--- src/rtl/cpu_types_pkg.sv ---
// Shared types for the MIPS core memory path.
//   word_t      : one machine word (address, store data, load data)
//   ramstate_t  : status reported by the unified RAM model
//   arb_state_t : states of the instruction/data memory arbiter
package cpu_types_pkg;

  localparam int WORD_BITS = 32;

  typedef logic [WORD_BITS-1:0] word_t;

  typedef enum logic [1:0] {
    FREE   = 2'b00,
    BUSY   = 2'b01,
    ACCESS = 2'b10,
    ERROR  = 2'b11
  } ramstate_t;

  typedef enum logic [1:0] {
    IDLE   = 2'b00,
    I_XFER = 2'b01,
    D_XFER = 2'b10,
    HALTED = 2'b11
  } arb_state_t;

endpackage

--- src/rtl/mem_arbiter.sv ---
// mem_arbiter: shares the single-ported unified RAM between instruction fetch
// and data memory. One transfer at a time; address/store/op are latched at
// grant so the RAM sees stable values while the requesters are ignored.
// Data wins arbitration unless fetch has been passed over STARVE_LIMIT times.
//
// Ports:
//   CLK, nRST          clock, asynchronous active-low reset
//   iREN, iaddr        instruction read request and address
//   dREN, dWEN         data read / write request (both high = write)
//   daddr, dstore      data address and store value
//   halt               core halted: drain the current transfer, then stop
//   iwait, dwait       1 until the matching transfer completes
//   iload, dload       load data, valid only in the completion cycle
//   ramREN, ramWEN     RAM enables (mutually exclusive, only during a transfer)
//   ramaddr, ramstore  latched address / store data towards the RAM
//   ramload, ramstate  RAM read data and status
//   halted             arbiter has stopped (until reset)
//   ram_err            sticky: RAM reported ERROR
module mem_arbiter
  import cpu_types_pkg::*;
#(
  parameter int WORD_W       = 32,
  parameter int STARVE_LIMIT = 4
) (
  input  logic              CLK,
  input  logic              nRST,
  input  logic              iREN,
  input  logic [WORD_W-1:0] iaddr,
  input  logic              dREN,
  input  logic              dWEN,
  input  logic [WORD_W-1:0] daddr,
  input  logic [WORD_W-1:0] dstore,
  input  logic              halt,
  output logic              iwait,
  output logic              dwait,
  output logic [WORD_W-1:0] iload,
  output logic [WORD_W-1:0] dload,
  output logic              ramREN,
  output logic              ramWEN,
  output logic [WORD_W-1:0] ramaddr,
  output logic [WORD_W-1:0] ramstore,
  input  logic [WORD_W-1:0] ramload,
  input  ramstate_t         ramstate,
  output logic              halted,
  output logic              ram_err
);

  localparam logic [3:0] LIMIT = 4'(STARVE_LIMIT);

  arb_state_t        state, state_nxt;
  logic [WORD_W-1:0] addr_q, addr_nxt;
  logic [WORD_W-1:0] store_q, store_nxt;
  logic              op_wr_q, op_wr_nxt;
  logic [3:0]        cnt_q, cnt_nxt;
  logic              err_q, err_nxt;
  logic              dreq;
  logic              i_starved;

  assign dreq      = dREN | dWEN;
  // Fetch has waited through LIMIT data grants: it takes the next slot.
  assign i_starved = iREN && (cnt_q == LIMIT);

  always_ff @(posedge CLK or negedge nRST) begin
    if (!nRST) begin
      state   <= IDLE;
      addr_q  <= '0;
      store_q <= '0;
      op_wr_q <= 1'b0;
      cnt_q   <= '0;
      err_q   <= 1'b0;
    end else begin
      state   <= state_nxt;
      addr_q  <= addr_nxt;
      store_q <= store_nxt;
      op_wr_q <= op_wr_nxt;
      cnt_q   <= cnt_nxt;
      err_q   <= err_nxt;
    end
  end

  always_comb begin
    state_nxt = state;
    addr_nxt  = addr_q;
    store_nxt = store_q;
    op_wr_nxt = op_wr_q;
    cnt_nxt   = cnt_q;
    err_nxt   = err_q;
    ramREN    = 1'b0;
    ramWEN    = 1'b0;
    iwait     = 1'b1;
    dwait     = 1'b1;
    iload     = '0;
    dload     = '0;

    case (state)
      IDLE: begin
        if (dreq && !i_starved) begin
          state_nxt = D_XFER;
          addr_nxt  = daddr;
          store_nxt = dstore;
          op_wr_nxt = dWEN;
          if (iREN)
            cnt_nxt = (cnt_q >= LIMIT) ? LIMIT : cnt_q + 4'd1;
          else
            cnt_nxt = '0;
        end else if (iREN && !halt) begin
          state_nxt = I_XFER;
          addr_nxt  = iaddr;
          store_nxt = '0;
          op_wr_nxt = 1'b0;
          cnt_nxt   = '0;
        end else if (halt && !dreq) begin
          state_nxt = HALTED;
        end
      end

      I_XFER: begin
        ramREN = 1'b1;
        if (ramstate == ACCESS) begin
          iwait     = 1'b0;
          iload     = ramload;
          state_nxt = IDLE;
        end else if (ramstate == ERROR) begin
          // Wait stays high; the still-pending request is re-arbitrated.
          err_nxt   = 1'b1;
          state_nxt = IDLE;
        end
      end

      D_XFER: begin
        ramREN = !op_wr_q;
        ramWEN = op_wr_q;
        if (ramstate == ACCESS) begin
          dwait     = 1'b0;
          dload     = op_wr_q ? '0 : ramload;
          state_nxt = IDLE;
        end else if (ramstate == ERROR) begin
          err_nxt   = 1'b1;
          state_nxt = IDLE;
        end
      end

      HALTED: begin
        state_nxt = HALTED;
      end

      default: begin
        state_nxt = IDLE;
      end
    endcase
  end

  assign ramaddr  = addr_q;
  assign ramstore = store_q;
  assign halted   = (state == HALTED);
  assign ram_err  = err_q;

endmodule

--- config.mk ---
export PLATFORM = ihp-sg13g2
export DESIGN_NAME = mem_arbiter
export DESIGN_NICKNAME = d
export VERILOG_FILES = /design/src/rtl/cpu_types_pkg.sv /design/src/rtl/mem_arbiter.sv
export SDC_FILE = /design/constraint.sdc
export NUM_CORES = 1
export LEC_CHECK = 0
export BUFFER_PORTS_ARGS = -buffer_cell sg13g2_buf_2
export CORE_MARGIN = 20
export CORE_UTILIZATION = 44
export CTS_CLUSTER_SIZE = 5
export DETAILED_ROUTE_END_ITERATION = 7
export GPL_ROUTABILITY_DRIVEN = 0
export PLACE_DENSITY_LB_ADDON = 0.15
export SLEW_MARGIN = 20
export SYNTH_ARGS = -nofsm -noshare
export SYNTH_HDL_FRONTEND = slang
export SYNTH_SLANG_ARGS = --single-unit
--- constraint.sdc ---
create_clock -name CLK -period 1.6 [get_ports CLK]
set_clock_uncertainty 0.15 [all_clocks]
set_input_delay 0 -clock CLK [delete_from_list [all_inputs] [get_ports CLK]]
set_output_delay 0 -clock CLK [all_outputs]
set_load 0.01 [all_outputs]
After elaboration in Yosys (flattened, before gate mapping)
Index checks and enable logic that the tools add are counted.
{ "classes": {"n_bitwise": 2, "eq_ne": 8, "muxes": 26, "reduce_logical": 14, "magnitude_cmp": 1, "n_addsub": 1} }
{ "ops": {"columns": ["op", "n"], "rows": [
  ["two-way mux 32 bit", 9],
  ["two-way mux 4 bit", 4],
  ["two-way mux 2 bit", 5],
  ["== test 2 bit (second input constant)", 4],
  ["two-way mux 1 bit", 6],
  ["case mux 2 bit (3 select lines)", 1],
  ["adder 4 x 1 -> 4 bit (second input constant)", 1],
  ["== test 4 x 3 -> 1 bit (second input constant)", 1],
  ["greater-or-equal comparator 4 x 3 -> 1 bit (second input constant)", 1],
  ["logical AND 1 bit", 4],
  ["zero test 1 bit", 4],
  ["inequality test 4 bit (second input constant)", 1],
  ["AND reduction 2 bit", 2],
  ["inequality test 3 x 1 -> 1 bit (second input constant)", 1],
  ["AND reduction 3 bit", 1],
  ["== test 2 x 1 -> 1 bit (second input constant)", 1],
  ["zero test 2 bit", 1],
  ["case mux 1 bit (2 select lines)", 1],
  ["nonzero test 2 bit", 1],
  ["OR reduction 2 bit", 1],
  ["NOT 1 bit", 1],
  ["bitwise OR 1 bit", 1]
]} }
{ "totals": {"output_inout_bits": 134, "in_bits": 136, "register_bits": 72, "wordCells": 58} }

Logic depth before layout (Yosys ltp)
Gate-level depths: netlist of the first run.
{ "depth": {"depth_word": 7, "depth_mapped": 7, "ltp_nobuf": 4} }

Worst setup path after synthesis of the first run
Ideal clock, no wire load.
{ "synth_timing": {"kind": "register -> register", "start": "register state[1]", "end": "register store_q[14], in the netlist ramstore[14]", "n_path_buf": 3, "setup_slack_ns": 0.430, "t_required_ns": 1.323, "synth_period_minus_slack_ns": 1.170, "arrival_ns": 0.892, "stages_incl_launch_ff": 8, "setup_time_ns": 0.127, "path_cell_list": "dfrbpq_1 > or2_1 > a221oi_1 > buf_2 > buf_2 > buf_2 > nand2_1 > o21ai_1"} }
{ "synth_between": {"elab_chain_cells": 2} }
{ "synth_rtl": {"columns": ["element", "line_no", "source"], "rows": [
  ["start: declaration", "mem_arbiter.sv:50", "arb_state_t state, state_nxt;"],
  ["start signal: assignment", "mem_arbiter.sv:72", "state <= state_nxt;"],
  ["zero test 2 bit", "mem_arbiter.sv:95", "case (state)"],
  ["AND reduction 2 bit (no source line)", null, null],
  ["end signal: assignment", "mem_arbiter.sv:74", "store_q <= store_nxt;"],
  ["end: declaration", "mem_arbiter.sv:52", "logic [WORD_W-1:0] store_q, store_nxt;"]
]} }
Every way passes these cells.
A chain may end at the register's enable or synchronous reset.

Final worst setup path of the first run
{ "layout_timing": {"start": "register state[0]", "end": "output iload[13]"} }
{ "layout_between": {"elab_chain_cells": 2} }
{ "layout_rtl": {"columns": ["element", "line_no", "source"], "rows": [
  ["== test 2 x 1 -> 1 bit", "mem_arbiter.sv:95", null],
  ["two-way mux 32 bit", "mem_arbiter.sv:95", null],
  ["end: declaration", "mem_arbiter.sv:36", "output logic [WORD_W-1:0] iload,"]
]} }
Every way passes these cells.

==> results of run 1 <==
## cell type report
class,instances,area [sq um]
clock buffers,17,392
clock inverters,9,49.0
fillers,532,2840
inverters,68,370
multi-input cells,270,2550
flip-flops and latches,71,3480
repair buffers,437,4670
## final timing paths
kind                          endpoint  slack, ns   startpoint
hold reg to reg                ram_err       0.14      ram_err
hold / removal               dload[15]       0.05  ramload[15]
max in group asynchronous  ramstore[0]       0.66         nRST
min in group asynchronous   ramaddr[8]       0.16         nRST
setup reg to reg           ramaddr[19]       0.11     state[0]
setup / recovery             iload[13]       0.08     state[0]
## sequential cells by signal, indices dropped and copies added, names as in the netlist
name      cells
cnt_q         3
ramaddr      32
ramstore     32
op_wr_q       1
state         2
ram_err       1
## per-layer routing
layer	wire length, um	share of wire (%)	up-vias
Metal4	1620	6.3	4
Metal2	13100	51	2310
Metal1	-	-	2350
Metal5	1	0.0039	-
Metal3	10900	42	249
## placed cells by master, fill, tap and decap left out, drive strengths merged
master | Yosys | layout
buf | 30 | 348
dlygate4sd3 | 0 | 106
inv | 68 | 77
dfrbpq | 71 | 71
and2 | 69 | 69
nand2 | 68 | 68
o21ai | 41 | 41
nor3 | 34 | 34
a221oi | 33 | 33
a21oi | 6 | 6
nand2b | 4 | 4
a21o | 4 | 4
nor2 | 4 | 4
nand3b | 2 | 2
or2 | 2 | 2
nor2b | 2 | 2
nand3 | 1 | 1
## worst max-delay path, delay by kind of cell, from the launching register on
kind,cells,cell delay [ns]
buffers and inverters,3,0.37
and+or+nand+nor,3,0.41
DFF,1,0.25
## cells by family (layout without fill, tap and decap cells)
family | Yosys count | count (layout) | synth area share [%]
AND/OR/NAND/NOR | 186 | 186 | 23.6
flip-flops | 71 | 71 | 52.5
AO/OA/AOI/OAI | 84 | 84 | 14.5
buffers and inverters | 98 | 531 | 9.29
## timing repair
| action | CTS | global route |
|---|---|---|
| hold buffers | 106 | 0 |
| resized for setup | 4 | 5 |
| endpoints found under the hold margin | 84 | 0 |
| setup buffers | 0 | 3 |
| pin swaps | 0 | 3 |
| setup endpoints to repair | 31 | 32 |
## through the flow
stage / power, mW / hold slack (ns)
4_1_cts: 7.62 / 0.0359
5_1_grt: 8.11 / 0.0446
2_1_floorplan: 4.96 / -0.0929
3_3_place_gp: 6.10 / 0.00850
6_report: 7.74 / 0.0517
3_5_place_dp: 6.18 / 0.0154
## cells in the mapped netlist (all sizes together)
| cell | number |
|---|---|
| dfrbpq | 71 |
| and2 | 69 |
| inv | 68 |
| nand2 | 68 |
| o21ai | 41 |
| nor3 | 34 |
| a221oi | 33 |
| buf | 30 |
| a21oi | 6 |
| a21o | 4 |
| nand2b | 4 |
| nor2 | 4 |
| nand3b | 2 |
| nor2b | 2 |
| or2 | 2 |
| nand3 | 1 |
## power by group through the flow
stage	sequential [mW]	clock (mW)	combinational, mW
2_1_floorplan	3.88	0	1.07
3_3_place_gp	3.78	0	2.32
3_5_place_dp	3.80	0	2.38
4_1_cts	3.78	1.28	2.56
5_1_grt	3.87	1.35	2.89
6_report	3.81	1.26	2.67
==> impl_metrics.yaml, run 1 <==
clocking:
  cts_tree: "done"
  htree_levels: 4
  cts_made_buffers: 17
  clock_sinks: 71
  clock_path_buffers: 2
  ctsRootBufferMaster: "buf_4"
  clock_latency_ns: 0.33
  path_clk_slew_ns: 0.03
setup_path:
  slowest_stage: "dfrbpq_1"
  crit_type: "flip-flop to output port"
  cp_data_required_time_ns: 1.45
  critPathArrivalTime_ns: 1.37
  crit_top_cell: "buf_2"
  endpoint_kind: "output port"
  worst_setup_path_start_kind: "flip-flop"
  worstPathMaxFanout: 8
  slowest_delay_ns: 0.25
  r2r_cells: 6
  crit_chain: "nand2b_1 > nor3_2 > buf_2 > buf_1 > and2_1 > buf_2"
timing:
  fin_tns_setup_ns: 0
  setup_violations: 0
  fmax_mhz: 659
  layout_setup_ws_ns: 0.0835
  hold_viol_final: 0
  maxSlewViolCount: 0
  drv_fanout: 1
  post-route-period-util_pct: 94.8
  max-slew-margin-rel_pct: 87.4
  worst_pin_slew_ns: 0.316
  layout_min_cycle_time_ns: 1.52
detailed_routing:
  wl_per_cell_um: 29.3
  ant_nets: 0
  vias: 4913
  drt_iter0_markers: 302
  wirelength_mm: 25.6
  viasPerCell: 5.63
  drc: 0
  dr.pass1.iters: 5
global_routing:
  grt_max_degree: 17
  overflow: 0
  grt_pass1_wl_mm: 37.3
  grt_pass1_vias: 4812
  grtUsagemetal4_pct: 1.35
  grt_util_metal2_pct: 33.1
  grtUsageTotal_pct: 12.7
  busiest_layer: "Metal2"
  use_metal3_pct: 18.2
  antenna_found_initial: 0
floorplanning:
  rows: 31
  die_w_um: 163
  core_area_sq_mm: 0.0143
  ios: 270
  tap-cell-count: 0
  start_util_pct: 46.1
  dieArea_sq_mm: 0.0265
  die_h_um: 163
min_path:
  hold_path_depth: 3
  hold_class: "primary input to output port"
power:
  p_seq_share_pct: 49.2
  power_leakage_nw: 301
  power_switching_mw: 2.26
  ir_worst_vdd_mv: 14.7
  p_sw_share_pct: 29.1
  power.share.clock_pct: 16.3
  powerDensity_mw_per_mm2: 673
  intPower_mw: 5.49
  combPwrFrac_pct: 34.5
job:
  max_cap_violations: 0
synth:
  yosys.area.top_type: "dfrbpq_1"
  synthTopCellsByArea: "dfrbpq_1, and2_1, nand2_1"
  synthCells: 439
  synth_top_area_share_pct: 52.5
  synth.net_count: 575
  synth.distinct_cells: 18
  netlist_area_sq_mm: 0.00662
  synth_warnings: 1
  syn_area_per_cell_sq_um: 15.1
  ys_seq_area_share_pct: 52.5
  synth-seq-cells: 71
place:
  place_inst: 737
  detailedPlace.worstSlack_ns: 0.133
  numPortBuffers: 269
  placed_cell_area_sq_mm: 0.00928
  dp_hpwl_mm: 17.5
finish:
  nets: 1001
  drive_above_1_share_pct: 35.3
  design_area_sq_mm: 0.0115
  final_core_util_pct: 80.2
  syn2layout_area_growth_pct: 73.8
  stdcell_count: 872
  n_antenna_cell: 0
outcome:
  violations: "max-fanout violations"
  status: "complete, but fails checks"
Note: power is estimated with default switching activity, not from simulation.
==> inputs of run 2 (changes only) <==
- CORE_ASPECT_RATIO: not set -> 0.6
==> run 2 against run 1 <==
Against the previous run: the flow still finishes with violations (max-fanout violations); sequential cell count stayed put; maximum frequency about the same; register-to-register slack improved by 0.02 ns; die area rose by 1.2%; critical path depth grew 1; setup slack got worse by 0.00059 ns; via count fell by 0.43%; clock power rose by 70%; critical path type unchanged; highest routed layer is now Metal4.
==> impl_metrics.yaml, run 2 (same netlist as run 1, synthesis figures left out) <==
detailed_routing:
  wirelength_mm: 26.2
  drt_iter0_markers: 383
  vias: 4892
  ant_nets: 0
  metal3_length_mm: 10.9
  wl_metal4_mm: 1.22
  viasPerCell: 5.53
  wl_per_cell_um: 29.6
  dr.pass1.iters: 4
  drc: 0
  wl_metal2_mm: 14.0
finish:
  design_area_sq_mm: 0.0120
  final_cell_mix: "buf_2, dlygate4sd3_1, inv_1"
  nets: 1014
  mostFrequentLayoutCell: "buf_2"
  n_antenna_cell: 0
  syn2layout_area_growth_pct: 80.8
  drive_above_1_share_pct: 34.8
global_routing:
  grt_pass1_vias: 4953
  overflow: 0
  grt_pass1_wl_mm: 37.7
  grt_max_degree: 17
  grtUsageTotal_pct: 12.8
  antenna_found_initial: 0
outcome:
  violations: "max-fanout violations"
  status: "complete, but fails checks"
timing:
  hold_viol_final: 0
  fmax_mhz: 659
  layout_min_cycle_time_ns: 1.52
  max-slew-margin-rel_pct: 90.6
  setup_violations: 0
  holdWs_ns: 0.0530
  layout_setup_ws_ns: 0.0829
  fin_tns_setup_ns: 0
  post-route-period-util_pct: 94.8
  worst_pin_slew_ns: 0.235
  drv_fanout: 1
  rsz0062_at_grt: "false"
  maxSlewViolCount: 0
clocking:
  clock_sinks: 71
  clock_path_buffers: 2
  clock_latency_ns: 0.29
  cts_tree: "done"
  path_clk_slew_ns: 0.03
  cts_made_buffers: 17
  htree_levels: 4
  ctsRootBufferMaster: "buf_8"
setup_path:
  crit_family: "simple AND/OR/NAND/NOR gates"
  worst_setup_path_start_kind: "flip-flop"
  endpoint_kind: "output port"
  crit_chain: "nor2b_2 > nand3b_1 > nor2_2 > buf_1 > buf_2 > and2_1 > buf_2"
  path_buf_inv: 3
  slowest_stage: "dfrbpq_2"
  cp_data_required_time_ns: 1.45
  critPathArrivalTime_ns: 1.37
  worstPathMaxFanout: 8
  crit_top_cell: "buf_2"
  slowest_delay_ns: 0.22
  rrSetupSlack_ns: 0.13
  crit_type: "flip-flop to output port"
floorplanning:
  start_util_pct: 46.2
  tap-cell-count: 0
  core_area_sq_mm: 0.0143
  rows: 24
  die_w_um: 198
  ios: 270
  die_h_um: 135
  dieArea_sq_mm: 0.0268
place:
  numPortBuffers: 269
  dp_hpwl_mm: 18.3
  placed_cell_area_sq_mm: 0.00936
  detailedPlace.worstSlack_ns: -0.0266
power:
  power_leakage_nw: 281
  ir_worst_vdd_mv: 16.2
  powerDensity_mw_per_mm2: 730
job:
  max_cap_violations: 0
min_path:
  hold_class: "primary input to output port"
## run 2: cell count changes in the layout (fill, tap and decap cells not counted), sizes merged
cell  change
buf      +13
## run 2: where the power goes
group / internal, mW / total [mW] / switching [mW]
Clock: 1.51 / 2.14 / 0.632
Combinational: 1.27 / 2.76 / 1.49
Sequential: 3.49 / 3.83 / 0.339
Total: 6.28 / 8.74 / 2.46
## run 2: what timing repair did
item	CTS	global route
endpoints found under the setup margin	43	65
pin swaps	0	2
endpoints found under the hold margin	84	0
gates cloned	0	0
resized for setup	4	10
setup buffers	0	5
hold buffers	106	0
## run 2: path summary, 6_finish.rpt
path / start / cells after the start / endpoint
setup / recovery: state[1] / 7 / dload[23]
hold / removal: ramload[2] / 3 / iload[2]
setup reg to reg: cnt_q[0] / 7 / ramaddr[4]
hold reg to reg: ram_err / 1 / ram_err
max in group asynchronous: nRST / 4 / ramstore[11]
min in group asynchronous: nRST / 2 / ramaddr[3]
## run 2: layout make-up
type                    count  area (sq um)
repair buffers            450          4780
flip-flops and latches     71          3480
multi-input cells         270          2540
fillers                   516          2360
clock buffers              17           749
inverters                  68           370
clock inverters             9          49.0
## run 2: through the flow
| step | util, % | power, mW | instances |
|---|---|---|---|
| 2_1_floorplan | - | 4.96 | 439 |
| 3_3_place_gp | 65.3 | 6.16 | 746 |
| 3_5_place_dp | 65.4 | 6.27 | 748 |
| 4_1_cts | 83.1 | 8.58 | 880 |
| 5_1_grt | 83.5 | 9.10 | 885 |
| 6_report | 83.5 | 8.74 | 885 |
## run 2: metal layers
| layer | share of wire (%) | global-route usage [%] |
|---|---|---|
| Metal2 | 54 | 33.4 |
| Metal4 | 4.7 | 0.687 |
| Metal5 | 0 | 0 |
| Metal3 | 42 | 19.0 |
## run 2: worst register-to-register path, stage delays in order, from the launching register on
cell	delay (ns)
dfrbpq_1	0.22
nor2_1	0.12
a221oi_1	0.11
buf_2	0.13
buf_8	0.09
buf_2	0.12
buf_1	0.14
a221oi_1	0.22
==> inputs of run 3 (changes only) <==
- CELL_PAD_IN_SITES_DETAIL_PLACEMENT: not set -> 1
- CELL_PAD_IN_SITES_GLOBAL_PLACEMENT: not set -> 1
- CORE_UTILIZATION: 44 -> 32
==> run 3 against run 2 <==
Against the previous run: the run still ends with max-fanout violations unresolved; non-clock buffer count down 4; setup slack improved by 0.025 ns; hold slack got worse by 0.0010 ns; critical path depth unchanged; first-iteration DRC count shrank 31%; clock power barely moved; via count fell by 2.1%; wire length is 8.8% higher; die area rose by 28%; cell area barely moved; sequential cell count did not move; critical path type is now flip-flop to flip-flop; highest routed layer is now Metal5.
==> impl_metrics.yaml, run 3 (same netlist as run 1, synthesis figures left out) <==
finish:
  drive_above_1_share_pct: 35.4
  final_core_util_pct: 61.0
  syn2layout_area_growth_pct: 80.7
  fillers: 1319
  nets: 1010
  mostFrequentLayoutCell: "buf_2"
  n_antenna_cell: 0
  final_cell_mix: "buf_2, dlygate4sd3_1, inv_1"
detailed_routing:
  ant_nets: 0
  dr.pass1.iters: 4
  drt_iter0_markers: 263
  viasPerCell: 5.44
  metal3_length_mm: 11.3
  wl_per_cell_um: 32.3
  wl_metal4_um: 844
  vias: 4791
  drc: 0
  wirelength_mm: 28.5
  wl_metal2_mm: 16.3
timing:
  post-route-period-util_pct: 93.3
  maxSlewViolCount: 0
  rsz0062_at_grt: "false"
  worst_pin_slew_ns: 0.248
  max-slew-margin-rel_pct: 90.1
  layout_min_cycle_time_ns: 1.49
  drv_fanout: 1
  fmax_mhz: 670
  hold_viol_final: 0
  setup_violations: 0
  fin_tns_setup_ns: 0
  layout_setup_ws_ns: 0.108
global_routing:
  overflow: 0
  grtUsageTotal_pct: 10.8
  grt_max_degree: 17
  grt_pass1_wl_mm: 41.5
  antenna_found_initial: 0
  grt_pass1_vias: 5140
clocking:
  clock_path_buffers: 2
  clock_sinks: 71
  htree_levels: 4
  path_clk_slew_ns: 0.03
  cts_made_buffers: 17
  cts_tree: "done"
  clock_latency_ns: 0.29
  ctsRootBufferMaster: "buf_8"
min_path:
  hold_class: "primary input to output port"
  hold_path_depth: 3
  min_from: "ramload[17]"
  holdPathEnd: "dload[17]"
power:
  powerDensity_mw_per_mm2: 729
  ir_worst_vdd_mv: 12.4
  power_leakage_nw: 500
outcome:
  status: "complete, but fails checks"
  violations: "max-fanout violations"
setup_path:
  r2r_cells: 7
  crit_type: "flip-flop to flip-flop"
  rrSetupSlack_ns: 0.11
  critPathArrivalTime_ns: 1.51
  worstPathMaxFanout: 8
  r2r-start: "state[0]"
  worst_setup_path_start_kind: "flip-flop"
  cp_data_required_time_ns: 1.61
  cp-startpoint: "state[0]"
  worstReg2RegEnd: "ramstore[15]"
  endpoint_kind: "flip-flop"
job:
  max_cap_violations: 0
floorplanning:
  tap-cell-count: 0
  die_h_um: 151
  core_area_sq_mm: 0.0196
  rows: 28
  die_w_um: 226
  start_util_pct: 33.8
  dieArea_sq_mm: 0.0342
  ios: 270
place:
  detailedPlace.worstSlack_ns: 0.132
  dp_hpwl_mm: 20.3
  numPortBuffers: 269
==> run 3: changes by cell type in the layout (fill, tap and decap cells not counted), sizes merged <==
| cell | change |
|---|---|
| buf | -4 |
==> run 3: area by class of cell <==
class / count / area, sq um / area share (%)
Inverter: 68 / 370 / 3.09
Multi-Input combinational cell: 270 / 2540 / 21.2
Clock buffer: 17 / 749 / 6.26
Clock inverter: 9 / 49.0 / 0.410
Sequential cell: 71 / 3480 / 29.1
Timing Repair Buffer: 446 / 4780 / 40.0
==> run 3: repair_timing <==
item / in CTS / in global routing
hold buffers: 106 / 0
setup endpoints to repair: 56 / 39
setup buffers: 3 / 5
endpoints found under the hold margin: 91 / 0
resized for setup: 2 / 8
pin swaps: 1 / 3
==> run 3: stage by stage <==
| stage | hold WS [ns] | area [sq um] | power, mW | std cells |
|---|---|---|---|---|
| 5_1_grt | 0.0602 | 12000 | 9.14 | 881 |
| 3_5_place_dp | 0.0168 | 9310 | 6.31 | 741 |
| 3_3_place_gp | 0.00987 | 9310 | 6.22 | 741 |
| 2_1_floorplan | -0.0929 | 6620 | 4.96 | 439 |
| 6_report | 0.0519 | 12000 | 8.72 | 881 |
| 4_1_cts | 0.0555 | 11900 | 8.67 | 876 |
==> run 3: critical path, cell delays in order (launching register included) <==
cell	delay, ns
dfrbpq_1	0.23
or2_1	0.17
a221oi_1	0.15
buf_2	0.15
buf_2	0.14
buf_1	0.20
nand2_1	0.12
o21ai_1	0.05
==> run 3: worst max path at each step <==
| stage | end | slack (ns) | cells after the start |
|---|---|---|---|
| 2_1_floorplan | ramstore[14] | 0.43 | 7 |
| 3_3_place_gp | dload[10] | 0.19 | 6 |
| 3_5_place_dp | ramstore[25] | 0.13 | 7 |
| 4_1_cts | dload[7] | 0.005 | 6 |
| 5_1_grt | ramstore[25] | 0.007 | 7 |
| 6_report | ramstore[15] | 0.11 | 7 |
==> run 3: where the power goes <==
| part | switching (mW) | internal (mW) | total [mW] |
|---|---|---|---|
| registers | 0.320 | 3.49 | 3.81 |
| logic | 1.50 | 1.27 | 2.77 |
| clock network | 0.636 | 1.51 | 2.15 |
==> run 3: routing by layer <==
metal   global-route usage, %  part of all wire [%]
Metal2                   29.3                    57
Metal3                   15.3                    40
Metal4                  0.254                   3.0
Metal5                      0                 0.014
